This design was run with a modified .lib file in place of the original IHP SG13G2 PDK's. Gate delays, capacitances and power were changed (see the excerpt below), so these are not the results of the original IHP SG13G2. The PDK's .lef, .gds and wire RC files are unchanged.

`config.mk`:
```
export PLATFORM = ihp-sg13g2
export DESIGN_NAME = series_job_sequencer
export DESIGN_NICKNAME = d
export VERILOG_FILES = /design/src/rtl/series_job_sequencer_pkg.sv /design/src/rtl/series_job_sequencer_sync_fifo.sv /design/src/rtl/series_job_sequencer.sv
export SDC_FILE = /design/constraint.sdc
export NUM_CORES = 1
export LEC_CHECK = 0
export BUFFER_PORTS_ARGS = -buffer_cell sg13g2_buf_2
export CAP_MARGIN = 20
export CORE_AREA = 24 24 179 182
export CTS_CLUSTER_SIZE = 6
export DETAILED_ROUTE_END_ITERATION = 8
export DIE_AREA = 0 0 203 206
export LIB_FILES = /design/modified/sg13g2_stdcell_typ_1p20V_25C.lib
export PLACE_DENSITY = 0.57
export REMOVE_ABC_BUFFERS = 1
export SYNTH_ARGS = -nofsm -noshare
export SYNTH_HDL_FRONTEND = slang
export SYNTH_HIERARCHICAL = 1
export SYNTH_SLANG_ARGS = --single-unit
export TNS_END_PERCENT = 30
```
`constraint.sdc`:
```
create_clock -name clock -period 1.3 [get_ports clock]
set_input_delay 0.195 -clock clock [delete_from_list [all_inputs] [get_ports clock]]
set_output_delay 0.195 -clock clock [all_outputs]
set_load 0.1 [all_outputs]
```
`src/rtl/series_job_sequencer_pkg.sv`:
```
// seq_pkg: shared state encoding and default widths
// for the series job sequencer and its queue stages.
package seq_pkg;

  localparam int W_DEF  = 16;
  localparam int RW_DEF = 16;

  typedef enum logic [2:0] {
    S_IDLE     = 3'd0,
    S_START    = 3'd1,
    S_WAITBUSY = 3'd2,
    S_WAITDONE = 3'd3,
    S_CAPTURE  = 3'd4
  } state_t;

endpackage

```
`src/rtl/series_job_sequencer_sync_fifo.sv`:
```
// sync_fifo: single-clock FIFO with wrap-bit pointers,
// first-word-fall-through read port.
module sync_fifo #(
  parameter int W     = 16,
  parameter int DEPTH = 4
) (
  input  logic         clock,
  input  logic         reset,
  input  logic         push,
  input  logic         pop,
  input  logic [W-1:0] din,
  output logic [W-1:0] dout,
  output logic         full,
  output logic         empty
);

  localparam int AW = $clog2(DEPTH);

  logic [W-1:0] mem [DEPTH];
  logic [AW:0]  wptr;
  logic [AW:0]  rptr;
  logic         do_push;
  logic         do_pop;

  assign full    = (wptr[AW] != rptr[AW]) &&
                   (wptr[AW-1:0] == rptr[AW-1:0]);
  assign empty   = (wptr == rptr);
  assign do_push = push && !full;
  assign do_pop  = pop && !empty;
  assign dout    = mem[rptr[AW-1:0]];

  // pointer update; extra MSB tells full from empty
  always_ff @(posedge clock or posedge reset) begin
    if (reset) begin
      wptr <= '0;
      rptr <= '0;
    end else begin
      if (do_push) wptr <= wptr + 1'b1;
      if (do_pop)  rptr <= rptr + 1'b1;
    end
  end

  // storage write, no reset needed on the array
  always_ff @(posedge clock) begin
    if (do_push) mem[wptr[AW-1:0]] <= din;
  end

endmodule

```
`src/rtl/series_job_sequencer.sv`:
```
// series_job_sequencer: feeds operands to the series engine,
// collects results, and flags a hung engine.
module series_job_sequencer
  import seq_pkg::*;
#(
  parameter int W     = W_DEF,
  parameter int RW    = RW_DEF,
  parameter int DEPTH = 4,
  parameter int TMO   = 1024
) (
  input  logic          clock,
  input  logic          reset,
  input  logic          in_valid,
  input  logic [W-1:0]  in_data,
  output logic          in_ready,
  output logic          eng_start,
  output logic [W-1:0]  eng_x,
  input  logic          eng_ready,
  input  logic [RW-1:0] eng_r,
  output logic          out_valid,
  output logic [RW-1:0] out_data,
  input  logic          out_ready,
  output logic          timeout,
  output logic          busy
);

  localparam int CW = $clog2(TMO + 1);

  state_t         state;
  state_t         state_n;
  logic           fifo_full;
  logic           fifo_empty;
  logic [W-1:0]   fifo_dout;
  logic           pop;
  logic           cap;
  logic           wd_clr;
  logic           wd_inc;
  logic           wd_hit;
  logic           tmo_fire;
  logic [CW-1:0]  wd;

  assign in_ready = !fifo_full;
  assign wd_hit   = (wd == CW'(TMO - 1));
  assign busy     = (state != S_IDLE) || !fifo_empty;

  sync_fifo #(
    .W     (W),
    .DEPTH (DEPTH)
  ) u_fifo (
    .clock (clock),
    .reset (reset),
    .push  (in_valid && in_ready),
    .pop   (pop),
    .din   (in_data),
    .dout  (fifo_dout),
    .full  (fifo_full),
    .empty (fifo_empty)
  );

  // state register
  always_ff @(posedge clock or posedge reset) begin
    if (reset) state <= S_IDLE;
    else       state <= state_n;
  end

  // next state and per-state strobes
  always_comb begin
    state_n   = state;
    pop       = 1'b0;
    cap       = 1'b0;
    wd_clr    = 1'b0;
    wd_inc    = 1'b0;
    tmo_fire  = 1'b0;
    eng_start = 1'b0;
    unique case (state)
      S_IDLE: begin
        if (!fifo_empty && eng_ready && !out_valid) begin
          state_n = S_START;
          pop     = 1'b1;
          wd_clr  = 1'b1;
        end
      end
      S_START: begin
        eng_start = 1'b1;
        state_n   = S_WAITBUSY;
      end
      S_WAITBUSY: begin
        if (wd_hit) begin
          tmo_fire = 1'b1;
          state_n  = S_IDLE;
        end else begin
          wd_inc = 1'b1;
          if (!eng_ready) state_n = S_WAITDONE;
        end
      end
      S_WAITDONE: begin
        if (wd_hit) begin
          tmo_fire = 1'b1;
          state_n  = S_IDLE;
        end else begin
          wd_inc = 1'b1;
          if (eng_ready) state_n = S_CAPTURE;
        end
      end
      S_CAPTURE: begin
        cap     = 1'b1;
        state_n = S_IDLE;
      end
      default: state_n = S_IDLE;
    endcase
  end

  // operand latch, watchdog, result slot and sticky timeout
  always_ff @(posedge clock or posedge reset) begin
    if (reset) begin
      eng_x     <= '0;
      wd        <= '0;
      timeout   <= 1'b0;
      out_valid <= 1'b0;
      out_data  <= '0;
    end else begin
      if (pop) eng_x <= fifo_dout;
      if (wd_clr)      wd <= '0;
      else if (wd_inc) wd <= wd + 1'b1;
      if (tmo_fire) timeout <= 1'b1;
      if (cap) begin
        out_data  <= eng_r;
        out_valid <= 1'b1;
      end else if (out_valid && out_ready) begin
        out_valid <= 1'b0;
      end
    end
  end

endmodule

```
`ihp-sg13g2_excerpts/config.mk`:
```
# Excerpt of ihp-sg13g2/config.mk
# A value set with ?= is a default, which the design's own settings replace.
export DONT_USE_CELLS += \
sg13g2_lgcp_1 \
sg13g2_sighold \
sg13g2_slgcp_1 \
sg13g2_dfrbp_2
export MIN_ROUTING_LAYER    ?= Metal2
export MAX_ROUTING_LAYER    ?= Metal5
```
`ihp-sg13g2_excerpts/tech.lef`:
```
# Excerpt of ihp-sg13g2/lef/sg13g2_tech.lef
LAYER Metal2
  TYPE ROUTING ;
  DIRECTION VERTICAL ;
  PITCH 0.48 ;
  WIDTH 0.20 ;
END Metal2
LAYER Metal3
  TYPE ROUTING ;
  DIRECTION HORIZONTAL ;
  PITCH 0.42 ;
  WIDTH 0.20 ;
END Metal3
LAYER Metal4
  TYPE ROUTING ;
  DIRECTION VERTICAL ;
  PITCH 0.48 ;
  WIDTH 0.20 ;
END Metal4
LAYER Metal5
  TYPE ROUTING ;
  DIRECTION HORIZONTAL ;
  PITCH 0.42 ;
  WIDTH 0.20 ;
END Metal5
# Excerpt of ihp-sg13g2/lef/sg13g2_stdcell.lef
SITE CoreSite
  CLASS CORE ;
  SIZE 0.48 BY 3.78 ;
END CoreSite
```
`ihp-sg13g2_excerpts/setRC.tcl`:
```
# Excerpt of ihp-sg13g2/setRC.tcl
# Resistance in kohm and capacitance in pF, per um of wire. Final timing uses extracted values instead.
set_layer_rc -layer Metal2 -resistance 2.53519E-03 -capacitance 1.69121E-04
set_layer_rc -layer Metal3 -resistance 1.54329E-03 -capacitance 1.82832E-04
set_layer_rc -layer Metal4 -resistance 6.31424E-04 -capacitance 1.66454E-04
set_layer_rc -layer Metal5 -resistance 6.84051E-04 -capacitance 8.57431E-05
set_wire_rc -signal -resistance 2.07259E-03 -capacitance 1.73072E-04
set_wire_rc -clock -resistance 2.48603E-03 -capacitance 1.44812E-04
```
`ihp-sg13g2_excerpts/modified/cells.lib`:
```
/* Modified .lib (not the original IHP SG13G2 values) */
/* An excerpt, not the whole library; the values are the modified ones that the flow read. It holds,
   for a selection of cell families, the type with the most total area after synthesis. Some cells
   of the worst setup path after layout are included. Delay tables are given for some arcs of that
   path, cut to the rows and columns near its slews and loads. Of an arc's conditions, only those
   that set its delay on the path are kept. The other tables are samples, cut to their first index
   points. Everything else is left out. */
/* /design/modified/sg13g2_stdcell_typ_1p20V_25C.lib (modified) */
library (sg13g2_stdcell_typ_1p20V_25C) {
  delay_model : table_lookup;
  capacitive_load_unit (1,pf);
  leakage_power_unit : "1pW";
  time_unit : "1ns";
  voltage_unit : "1V";
  input_threshold_pct_fall : 50;
  input_threshold_pct_rise : 50;
  nom_voltage : 1.2;
  output_threshold_pct_fall : 50;
  output_threshold_pct_rise : 50;
  slew_lower_threshold_pct_fall : 20;
  slew_lower_threshold_pct_rise : 20;
  slew_upper_threshold_pct_fall : 80;
  slew_upper_threshold_pct_rise : 80;
  power_lut_template (POWER_7x7ds1) {
    variable_1 : input_transition_time;
    variable_2 : total_output_net_capacitance;
  }
  lu_table_template (TIMING_DELAY_7x7ds1) {
    variable_1 : input_net_transition;
    variable_2 : total_output_net_capacitance;
  }
  power_lut_template (passive_POWER_7x1ds1) {
    variable_1 : input_transition_time;
  }
  cell (sg13g2_a21oi_1) {
    area : 9.072;
    cell_leakage_power : 96.1607;
    pin (Y) {
      direction : "output";
      function : "!((A1*A2)+B1)";
      timing () {
        related_pin : "A1";
        timing_sense : negative_unate;
        timing_type : combinational;
        cell_rise (TIMING_DELAY_7x7ds1) {
          index_1 ("0.0186, 0.0966, 0.174");
          index_2 ("0.001, 0.0234, 0.039");
          values ( \
            "0.0295534, 0.112583, 0.169304", \
            "0.0457681, 0.133032, 0.19002", \
            "0.0546441, 0.150225, 0.207938" \
          );
        }
      }
    }
    pin (A1) {
      direction : "input";
      capacitance : 0.00283308;
    }
    pin (A2) {
      direction : "input";
      capacitance : 0.00286652;
    }
    pin (B1) {
      direction : "input";
      capacitance : 0.00270559;
    }
  }
  cell (sg13g2_and4_1) {
    area : 14.5152;
    cell_leakage_power : 118.489;
    pin (X) {
      direction : "output";
      function : "(A*B*C*D)";
      timing () {
        related_pin : "C";
        timing_sense : positive_unate;
        timing_type : combinational;
        cell_rise (TIMING_DELAY_7x7ds1) {
          index_1 ("0.0186, 0.0966, 0.174");
          index_2 ("0.001, 0.0234, 0.039");
          values ( \
            "0.143818, 0.232026, 0.279853", \
            "0.173824, 0.262338, 0.310504", \
            "0.196695, 0.286426, 0.334722" \
          );
        }
      }
    }
    pin (A) {
      direction : "input";
      capacitance : 0.00215649;
    }
    pin (B) {
      direction : "input";
      capacitance : 0.00227117;
    }
    pin (C) {
      direction : "input";
      capacitance : 0.00226698;
    }
    pin (D) {
      direction : "input";
      capacitance : 0.00227423;
    }
  }
  cell (sg13g2_buf_2) {
    area : 9.072;
    cell_leakage_power : 272.317;
    pin (X) {
      direction : "output";
      function : "A";
      timing () {
        related_pin : "A";
        timing_sense : positive_unate;
        timing_type : combinational;
        cell_rise (TIMING_DELAY_7x7ds1) {
          index_1 ("0.0966, 0.174");
          index_2 ("0.0468, 0.078");
          values ( \
            "0.115306, 0.145908", \
            "0.1333, 0.163949" \
          );
        }
      }
    }
    pin (A) {
      direction : "input";
      capacitance : 0.00256687;
    }
  }
  cell (sg13g2_dfrbpq_1) {
    area : 48.9888;
    cell_leakage_power : 530.937;
    pin (Q) {
      direction : "output";
      function : "IQ";
      timing () {
        related_pin : "CLK";
        timing_sense : non_unate;
        timing_type : rising_edge;
        cell_rise (TIMING_DELAY_7x7ds1) {
          index_1 ("0.0186, 0.0966");
          index_2 ("0.039, 0.0648");
          values ( \
            "0.172167, 0.218882", \
            "0.197037, 0.24352" \
          );
        }
      }
    }
    pin (CLK) {
      direction : "input";
      capacitance : 0.00332362;
      internal_power () {
        rise_power (passive_POWER_7x1ds1) {
          index_1 ("0.0186, 0.0966, 0.174");
          values ( \
            "0.0079537, 0.00767556, 0.00769457" \
          );
        }
      }
    }
    pin (D) {
      direction : "input";
      capacitance : 0.00170354;
    }
    pin (RESET_B) {
      direction : "input";
      capacitance : 0.00610399;
    }
    ff (IQ,IQN) {
      clear : "RESET_B'";
      clocked_on : "CLK";
      next_state : "D";
    }
  }
  cell (sg13g2_inv_1) {
    area : 5.4432;
    cell_leakage_power : 94.5048;
    pin (Y) {
      direction : "output";
      function : "!(A)";
      timing () {
        related_pin : "A";
        timing_sense : negative_unate;
        timing_type : combinational;
        cell_fall (TIMING_DELAY_7x7ds1) {
          index_1 ("0.0186, 0.0966, 0.174");
          index_2 ("0.001, 0.0234, 0.039");
          values ( \
            "0.013521, 0.0490608, 0.0724934", \
            "0.0269853, 0.080138, 0.105728", \
            "0.0342766, 0.103289, 0.133397" \
          );
        }
      }
    }
    pin (A) {
      direction : "input";
      capacitance : 0.00335492;
    }
  }
  cell (sg13g2_mux2_1) {
    area : 18.144;
    cell_leakage_power : 234.022;
    pin (X) {
      direction : "output";
      function : "(!S*A0)+(S*A1)";
      timing () {
        related_pin : "S";
        timing_sense : negative_unate;
        timing_type : combinational;
        when : "(A0 * !A1)";
        cell_fall (TIMING_DELAY_7x7ds1) {
          index_1 ("0.0186, 0.0966");
          index_2 ("0.001, 0.0234, 0.039");
          values ( \
            "0.0970249, 0.143279, 0.168568", \
            "0.120394, 0.166598, 0.191972" \
          );
        }
      }
      internal_power () {
        related_pin : "S";
        rise_power (POWER_7x7ds1) {
          index_1 ("0.0186, 0.0966, 0.174");
          index_2 ("0.001, 0.0234, 0.039");
          values ( \
            "0.00744295, 0.00775504, 0.00777759", \
            "0.00736805, 0.00766432, 0.00771221", \
            "0.00734247, 0.00758068, 0.00763119" \
          );
        }
      }
    }
    pin (A0) {
      direction : "input";
      capacitance : 0.00280836;
    }
    pin (A1) {
      direction : "input";
      capacitance : 0.00291346;
    }
    pin (S) {
      direction : "input";
      capacitance : 0.00510081;
    }
  }
  cell (sg13g2_nand3_1) {
    area : 9.072;
    cell_leakage_power : 82.8256;
    pin (Y) {
      direction : "output";
      function : "!(A*B*C)";
      timing () {
        related_pin : "B";
        timing_sense : negative_unate;
        timing_type : combinational;
        cell_rise (TIMING_DELAY_7x7ds1) {
          index_1 ("0.0186, 0.0966");
          index_2 ("0.001, 0.0234");
          values ( \
            "0.0191992, 0.0605119", \
            "0.0370806, 0.088675" \
          );
        }
      }
    }
    pin (A) {
      direction : "input";
      capacitance : 0.00362851;
    }
    pin (B) {
      direction : "input";
      capacitance : 0.00379196;
    }
    pin (C) {
      direction : "input";
      capacitance : 0.00375375;
    }
  }
  cell (sg13g2_nor2_1) {
    area : 7.2576;
    cell_leakage_power : 84.582;
    pin (Y) {
      direction : "output";
      function : "!(A+B)";
    }
    pin (A) {
      direction : "input";
      capacitance : 0.00346638;
    }
    pin (B) {
      direction : "input";
      capacitance : 0.00332773;
    }
  }
  cell (sg13g2_nor2b_1) {
    area : 9.072;
    pin (Y) {
      direction : "output";
      function : "!(A+!B_N)";
      timing () {
        related_pin : "A";
        timing_sense : negative_unate;
        timing_type : combinational;
        cell_rise (TIMING_DELAY_7x7ds1) {
          index_1 ("0.0186, 0.0966, 0.174");
          index_2 ("0.0234, 0.039");
          values ( \
            "0.117662, 0.180779", \
            "0.142352, 0.20555", \
            "0.165761, 0.229956" \
          );
        }
      }
    }
    pin (A) {
      direction : "input";
      capacitance : 0.00333277;
    }
    pin (B_N) {
      direction : "input";
      capacitance : 0.00258316;
    }
  }
  cell (sg13g2_o21ai_1) {
    area : 9.072;
    cell_leakage_power : 183.628;
    pin (Y) {
      direction : "output";
      function : "!((A1+A2)*B1)";
      timing () {
        related_pin : "A1";
        timing_sense : negative_unate;
        timing_type : combinational;
        cell_rise (TIMING_DELAY_7x7ds1) {
          index_1 ("0.0186, 0.0966, 0.174");
          index_2 ("0.001, 0.0234, 0.039");
          values ( \
            "0.0554784, 0.18561, 0.274717", \
            "0.0791391, 0.212507, 0.301848", \
            "0.0945237, 0.235525, 0.325193" \
          );
        }
      }
    }
    pin (A1) {
      direction : "input";
      capacitance : 0.00360756;
    }
    pin (A2) {
      direction : "input";
      capacitance : 0.00357444;
    }
    pin (B1) {
      direction : "input";
      capacitance : 0.0034343;
    }
  }
  cell (sg13g2_or3_1) {
    area : 12.7008;
    cell_leakage_power : 134.115;
    pin (X) {
      direction : "output";
      function : "(A+B+C)";
      timing () {
        related_pin : "A";
        timing_sense : positive_unate;
        timing_type : combinational;
        cell_rise (TIMING_DELAY_7x7ds1) {
          index_1 ("0.0186, 0.0966, 0.174");
          index_2 ("0.001, 0.0234, 0.039");
          values ( \
            "0.0490629, 0.10047, 0.133689", \
            "0.0801359, 0.131843, 0.165032", \
            "0.101262, 0.153798, 0.186958" \
          );
        }
      }
    }
    pin (A) {
      direction : "input";
      capacitance : 0.00339844;
    }
    pin (B) {
      direction : "input";
      capacitance : 0.0033112;
    }
    pin (C) {
      direction : "input";
      capacitance : 0.00314803;
    }
  }
  cell (sg13g2_tiehi) {
    area : 7.2576;
    cell_leakage_power : 78.9699;
    pin (L_HI) {
      direction : "output";
      function : "1";
    }
  }
  cell (sg13g2_xnor2_1) {
    area : 14.5152;
    cell_leakage_power : 220.087;
    pin (Y) {
      direction : "output";
      function : "!(A^B)";
      timing () {
        related_pin : "B";
        timing_sense : non_unate;
        timing_type : combinational;
        cell_fall (TIMING_DELAY_7x7ds1) {
          index_1 ("0.0966, 0.174");
          index_2 ("0.001, 0.0234");
          values ( \
            "0.0432196, 0.111083", \
            "0.0533267, 0.130996" \
          );
        }
      }
      internal_power () {
        related_pin : "B";
        rise_power (POWER_7x7ds1) {
          index_1 ("0.0186, 0.0966");
          index_2 ("0.001, 0.0234, 0.039");
          values ( \
            "0.00835239, 0.00831768, 0.00812819", \
            "0.00799834, 0.00816388, 0.00812365" \
          );
        }
      }
    }
    pin (A) {
      direction : "input";
      capacitance : 0.00674615;
    }
    pin (B) {
      direction : "input";
      capacitance : 0.00610597;
    }
  }
}
```
(results with the modified .lib)
; After elaboration in Yosys (flattened, before gate mapping)
; Memories as Yosys holds them, arrays and structs flattened. A register that Yosys moved wholly into a read port is not among the register bits.
; Index checks and enable logic that the tools add are counted.
[word_totals]
register_bits = 38
ram_bits = 64
in_bits = 37
out_inout_bits = 37
wordCells = 59
memories = 1
[memory_table]
columns = name, depth, word_bits, read_ports, rd_clocked_by_memory_dff, write_ports, line
row1 = u_fifo.mem, 4, 16, 1, 1, 1, series_job_sequencer_sync_fifo.sv:19  ; logic [W-1:0] mem [DEPTH];
[classes]
add_sub_neg = 3
eq_ne = 11
n_mux = 20
n_reduce_logical = 17
[op_table]
columns = operator, n
row1 = $mux 11, 2
row2 = $mux 3, 5
row3 = $mux 1, 12
row4 = $pmux 3 s4, 1
row5 = $add 11x1->11 const B, 1
row6 = $eq 11x10->1 const B, 1
row7 = $logic_and 1x1->1, 7
row8 = $add 3x1->3 const B, 2
row9 = $eq 3x2->1 const B, 2
row10 = $ne 3x3->1 const B, 2
row11 = $reduce_bool 2->1, 2
row12 = $eq 3x1->1 const B, 1
row13 = $eq 3x3->1, 1
row14 = $eq 3x3->1 const B, 1
row15 = $logic_not 1->1, 3
row16 = $logic_not 3->1, 1
row17 = $reduce_and 3->1, 1
row18 = $reduce_bool 3->1, 1
row19 = $eq 2x2->1, 1
row20 = $ne 2x2->1 const B, 1
row21 = $reduce_or 2->1, 1
row22 = $logic_or 1x1->1, 1
row23 = $ne 1x1->1, 1

; Depth between registers and ports, before layout
[logic_depth]
ltp_word = 7
depth_mapped = 10
depth_no_buf = 8

; Cells and area by module
; Netlist, hierarchy kept.
[by_module_without_submodules]
columns = mod, instances, cells_per_inst, area_each_um2, seq_area_each_um2
row1 = sync_fifo, 1, 193, 5700.8, 3429.2
row2 = series_job_sequencer, 1, 162, 3685.0, 2351.5

; Least setup slack after synthesis
; Ideal clock, no wire load.
[synth_timing]
kind = register -> output
startpoint = register u_fifo.rptr[2]
endpoint = output port busy
arrival_time_ns = 0.786
t_required_ns = 1.105
path_slack_ns = 0.319
stages_incl_launch_ff = 5
path_buffers = 0
path_cell_list = dfrbpq_1 -> xnor2_1 -> nand3_1 -> inv_1 -> nand3b_1
[synth_via]
elab_chain_len = 3
[synth_lines]
columns = element, line
row1 = start: declaration, series_job_sequencer_sync_fifo.sv:21  ; logic [AW:0] rptr;
row2 = start signal: assignment, series_job_sequencer_sync_fifo.sv:39  ; if (do_pop) rptr <= rptr + 1'b1;
row3 = $eq 3x3->1, series_job_sequencer_sync_fifo.sv:27  ; assign empty = (wptr == rptr);
row4 = named net fifo_empty, series_job_sequencer.sv:32  ; logic fifo_empty;
row5 = $logic_not 1->1, series_job_sequencer.sv:44  ; assign busy = (state != S_IDLE) || !fifo_empty;
row6 = $logic_or 1x1->1, series_job_sequencer.sv:44
row7 = end: declaration, series_job_sequencer.sv:24  ; output logic busy
; The timed path passes the listed nets, and every way through them passes these cells.

; Worst setup path in the final report
[layout_timing]
startpoint = register u_fifo.rptr[0]
endpoint = memory u_fifo.mem[1][10]
[layout_via]
elab_chain_len = 7
[layout_lines]
columns = element, line
row1 = $eq 2x2->1 (*), series_job_sequencer_sync_fifo.sv:26  ; (wptr[AW-1:0] == rptr[AW-1:0]);
row2 = $logic_and 1x1->1 (*), series_job_sequencer_sync_fifo.sv:25  ; assign full = (wptr[AW] != rptr[AW]) &&
row3 = named net fifo_full, series_job_sequencer.sv:31  ; logic fifo_full;
row4 = $logic_not 1->1 (*), "series_job_sequencer_sync_fifo.sv:28, series_job_sequencer.sv:42"
row5 = $logic_and 1x1->1, series_job_sequencer.sv:52  ; .push (in_valid && in_ready),
row6 = $logic_and 1x1->1 (*), series_job_sequencer_sync_fifo.sv:28  ; assign do_push = push && !full;
row7 = $mux 1 (*), series_job_sequencer_sync_fifo.sv:45  ; if (do_push) mem[wptr[AW-1:0]] <= din;
row8 = $mux 1 (implied by the code) (*), series_job_sequencer_sync_fifo.sv:45
row9 = end: declaration, series_job_sequencer_sync_fifo.sv:19
; The timed path passes the listed nets; every way through them passes the cells marked *.

; Use of the excerpt's cells after synthesis
[synth_cells_by_type]
columns = cell_type, n, area_um2
row1 = dfrbpq_1, 118, 5780.7
row2 = mux2_1, 96, 1741.8
row3 = xnor2_1, 8, 116.1
row4 = nor2_1, 12, 87.1
row5 = buf_2, 9, 81.6
row6 = nand3_1, 9, 81.6
row7 = inv_1, 12, 65.3
row8 = a21oi_1, 6, 54.4
row9 = o21ai_1, 6, 54.4
row10 = and4_1, 3, 43.5
row11 = nor2b_1, 4, 36.3
row12 = or3_1, 1, 12.7
row13 = tiehi, 1, 7.3
row14 = other types (22), 70, 1222.9
row15 = all cells, 355, 9385.9

; Cell delays on the worst setup path of the routed design
; Loads are pin plus wire capacitance. Wire resistance can move a delay away from a plain table lookup.
[layout_path_start]
kind = register -> register
launch_clock_arrival_ns = 0.2356
[layout_arcs]
columns = cell_type, pins, edge_in_out, input_wire_delay_ns, in_slew_ns, output_load_pF, cell_delay_ns, out_arrival_ns
row1 = dfrbpq_1, CLK -> Q, rise -> rise, 0.0000, 0.0157, 0.0424, 0.1770, 0.4126
row2 = xnor2_1, B -> Y, rise -> fall, 0.0006, 0.1149, 0.0087, 0.0696, 0.4829
row3 = nand3_1, B -> Y, fall -> rise, 0.0000, 0.0461, 0.0187, 0.0610, 0.5439
row4 = inv_1, A -> Y, rise -> fall, 0.0001, 0.0626, 0.0078, 0.0348, 0.5788
row5 = nor2b_1, A -> Y, fall -> rise, 0.0000, 0.0253, 0.0255, 0.1280, 0.7069
row6 = and4_1, C -> X, rise -> rise, 0.0003, 0.1548, 0.0302, 0.3012, 1.0084
row7 = buf_2, A -> X, rise -> rise, 0.0005, 0.1480, 0.0538, 0.1335, 1.1424
row8 = mux2_1, S -> X, rise -> fall, 0.0012, 0.0819, 0.0040, 0.1222, 1.2658
[layout_capture]
arrival_time_ns = 1.2658
t_required_ns = 1.4571
path_slack_ns = 0.1913

(results with the modified .lib)
==> implementation parameters <==
Parameter                              Value

Outcome
  Run status    finished, violations left
  Failing checks    max-fanout violations

Finish
  Final std cells w/o fill    565
  Total number of nets in the final design    594
  Area growth from synthesis to final layout    28.92%
  Share of cells above drive strength 1    23.19%
  Non-Filler Cell Area, Final    12100 sq um
  Ant diodes    0

Floorplanning
  # Taps    0
  Number of cell rows    41
  Die Ht    206 um
  Width of the die    203 um
  I/O pin count    74
  Core ar.    23950 sq um
  Initial cell density of the core    39.18%
  DIE AREA    41820 sq um

Routing
  Length of the first detailed-routing pass in iterations    4
  Number of nets still failing antenna checks after routing    0
  DR vias/cell    5.763
  Average wire per cell in the routed design    29.52 um
  Vias after detailed routing    3256
  Final wirelength    16680 um
  1st-iter DRT viols    120
  DRC viols    0

Worst hold path
  Hold crit path type    input port to register

Yosys
  Gate count of the mapped netlist    355
  Proportion of netlist area held by the largest area contributor    61.59%
  Biggest area contributors in the synthesized netlist    dfrbpq_1 62%, mux2_1 19%, mux4_1 6.5%
  Unique masters post-synth    35
  Synthesized area divided by synthesized cell count    26.44 sq um
  Number of synthesized register bits    118
  Area of the mapped netlist    9386 sq um
  Most area-hungry cell type in the Yosys netlist    dfrbpq_1
  Total of warnings raised by yosys    4
  Main synth FF type    dfrbpq_1
  Sequential area share after synthesis    61.59%

Power and ir drop
  Power density of the placed cells    1212 nW/um^2
  Maximum VDD drop    7148 uV
  Leakage power of the design    1117 nW

CTS
  Clock tree from TritonCTS    done
  Resized cells post-CTS    0
  CTS hold repair buffers    0
  Setup fix buffers added after clock tree synthesis    0
  Clock insertion delay at the later pin of the skew report    0.25 ns
  Max Buffers Root-to-Sink    3
  CTS HTree Levels    5
  Clock sinks    118
  Total clock buffers created by CTS    49
  Post-CTS clock slew at the launch and capture registers of the worst setup and hold paths    0.02 ns
  Root buf cell    buf_8

Timing
  Total of endpoints with negative setup slack in the final report    0
  Relative max-transition margin    89.89%
  Slew at the pin with the worst max-slew slack    0.2534 ns
  Post-Route Setup TNS    0 ns
  Period utilization    85.28%
  Slew Viols, Final    0
  RSZ-0062 raised after global routing    no
  Post-layout min period    1.109 ns
  Post-route clock skew    0.01383 ns
  Setup ws final    0.1913 ns
  Number of failing hold endpoints at the final stage    0
  Max-fanout violation count    1
  Maximum clock frequency    902.0 MHz

GRT
  Total global-route track usage    5.514%
  Global-route wire length before repair    25700 um
  Number of antenna violations at the first check in global routing    0
  GRT Residual Overflow    0
  Largest net degree at the start of global routing    17
  Number of global-route vias before repair    3628

Worst setup path
  Stage delay of the slowest cell on the critical path    0.30 ns
  Critical path, cell by cell    xnor2_1, nand3_1, inv_1, nor2b_1, and4_1, buf_2, mux2_1
  Max stage delay cell, worst path    and4_1
  Critical path fanouts, max    7
  Critical Path Source Type    register
  Critical path required time    1.46 ns
  Critical path class    register to register
  Critical Path End Type    register
  Arrival time of the worst setup path    1.27 ns

Placed design
  Area post-placement    10540 sq um
  Weighted congestion at the end of routability-driven global placement    0.5634
  Pre-CTS worst setup slack    0.1950 ns
  Post-DP HPWL    12430 um
  Total placed cells including tap cells    506
  Buffers on Ports    73

Job
  Number of max-cap violations    0
-- critical path, delay by kind of cell, from the launching register on --
family                 cells  cell delay (ns)
buffers and inverters      2             0.16
XOR/XNOR                   1             0.07
multiplexers               1             0.12
AND/OR/NAND/NOR            3             0.49
flip-flops                 1             0.18
-- per-layer routing --
layer,routed length [um],up-vias,track usage [%]
Metal2,8384,1476,12.72
Metal1,-,1746,-
Metal4,179,0,0
Metal3,8115,34,9.654
Metal5,0,-,0
-- kinds of logic after synthesis --
kind of cell    Yosys count  synth area share (%)
compound gates           15                 1.604
xor+xnor                 10                 1.546
buf+inv                  28                 2.842
flops                   118                 61.59
mux                     112                 25.05
other cells               1               0.07732
simple gates             71                 7.288
-- cell type report --
class | instances | area (sq um)
fillers | 1280 | 11850
flip-flops and latches | 118 | 5781
multi-input cells | 208 | 3331
clock buffers | 49 | 1504
repair buffers | 104 | 899.9
tie cells | 64 | 464.5
inverters | 12 | 65.32
clock inverters | 10 | 54.43
-- Yosys cell counts, drive strengths merged (5+ instances only) --
| library cell | number |
|---|---|
| xnor2 | 8 |
| nand3 | 9 |
| inv | 12 |
| nand4 | 5 |
| nor3 | 10 |
| a21oi | 7 |
| nor2 | 12 |
| o21ai | 6 |
| mux2 | 96 |
| mux4 | 16 |
| dfrbpq | 118 |
| buf | 16 |
| nand2 | 9 |
-- per-stage QoR --
| stage | hold slack (ns) | utilization, % | power [mW] |
|---|---|---|---|
| 2_1_floorplan | 0.1686 | - | 9.986 |
| 3_3_place_gp | 0.1722 | 44.01 | 11.08 |
| 3_5_place_dp | 0.1766 | 44.01 | 11.12 |
| 4_1_cts | 0.04578 | 50.52 | 14.83 |
| 5_1_grt | 0.03442 | 50.52 | 15.42 |
| 6_report | 0.05101 | 50.52 | 14.66 |
-- path summary, 6_finish.rpt --
path                                start           endpoint  slack, ns  cells after the start
max                        u_fifo/rptr[0]  u_fifo/mem[1][10]       0.19                      7
min                             out_ready          out_valid       0.05                      2
max reg2reg                u_fifo/rptr[0]  u_fifo/mem[1][10]       0.19                      7
min reg2reg                       timeout            timeout       0.18                      1
max in group asynchronous           reset          eng_x[14]       0.79                      4
min in group asynchronous           reset           eng_x[2]       0.17                      2
-- power by group --
group	total [mW]	switching (mW)	internal, mW
combinational	5.05	3.27	1.79
sequential	5.99	0.686	5.30
clock	3.62	1.46	2.16
total	14.7	5.41	9.25
-- cells in the final DEF (no fill, tap or decap), types with 9 or more instances in the layout --
cell type  instances
buf_8             33
inv_1             22
dfrbpq_1         118
buf_16            16
tiehi             64
buf_2             76
nor2_1            12
buf_1             27
mux4_1            16
nor3_1             9
mux2_1            96
nand3_1            9
-- sequential cells by signal, indices dropped and copies added, names as in the netlist --
name / flops
out_data: 16
eng_x: 16
u_fifo/wptr: 3
state: 3
wd: 11
u_fifo/mem: 64
u_fifo/rptr: 3
timeout: 1
out_valid: 1
Note: power is estimated with default switching activity, not from simulation.
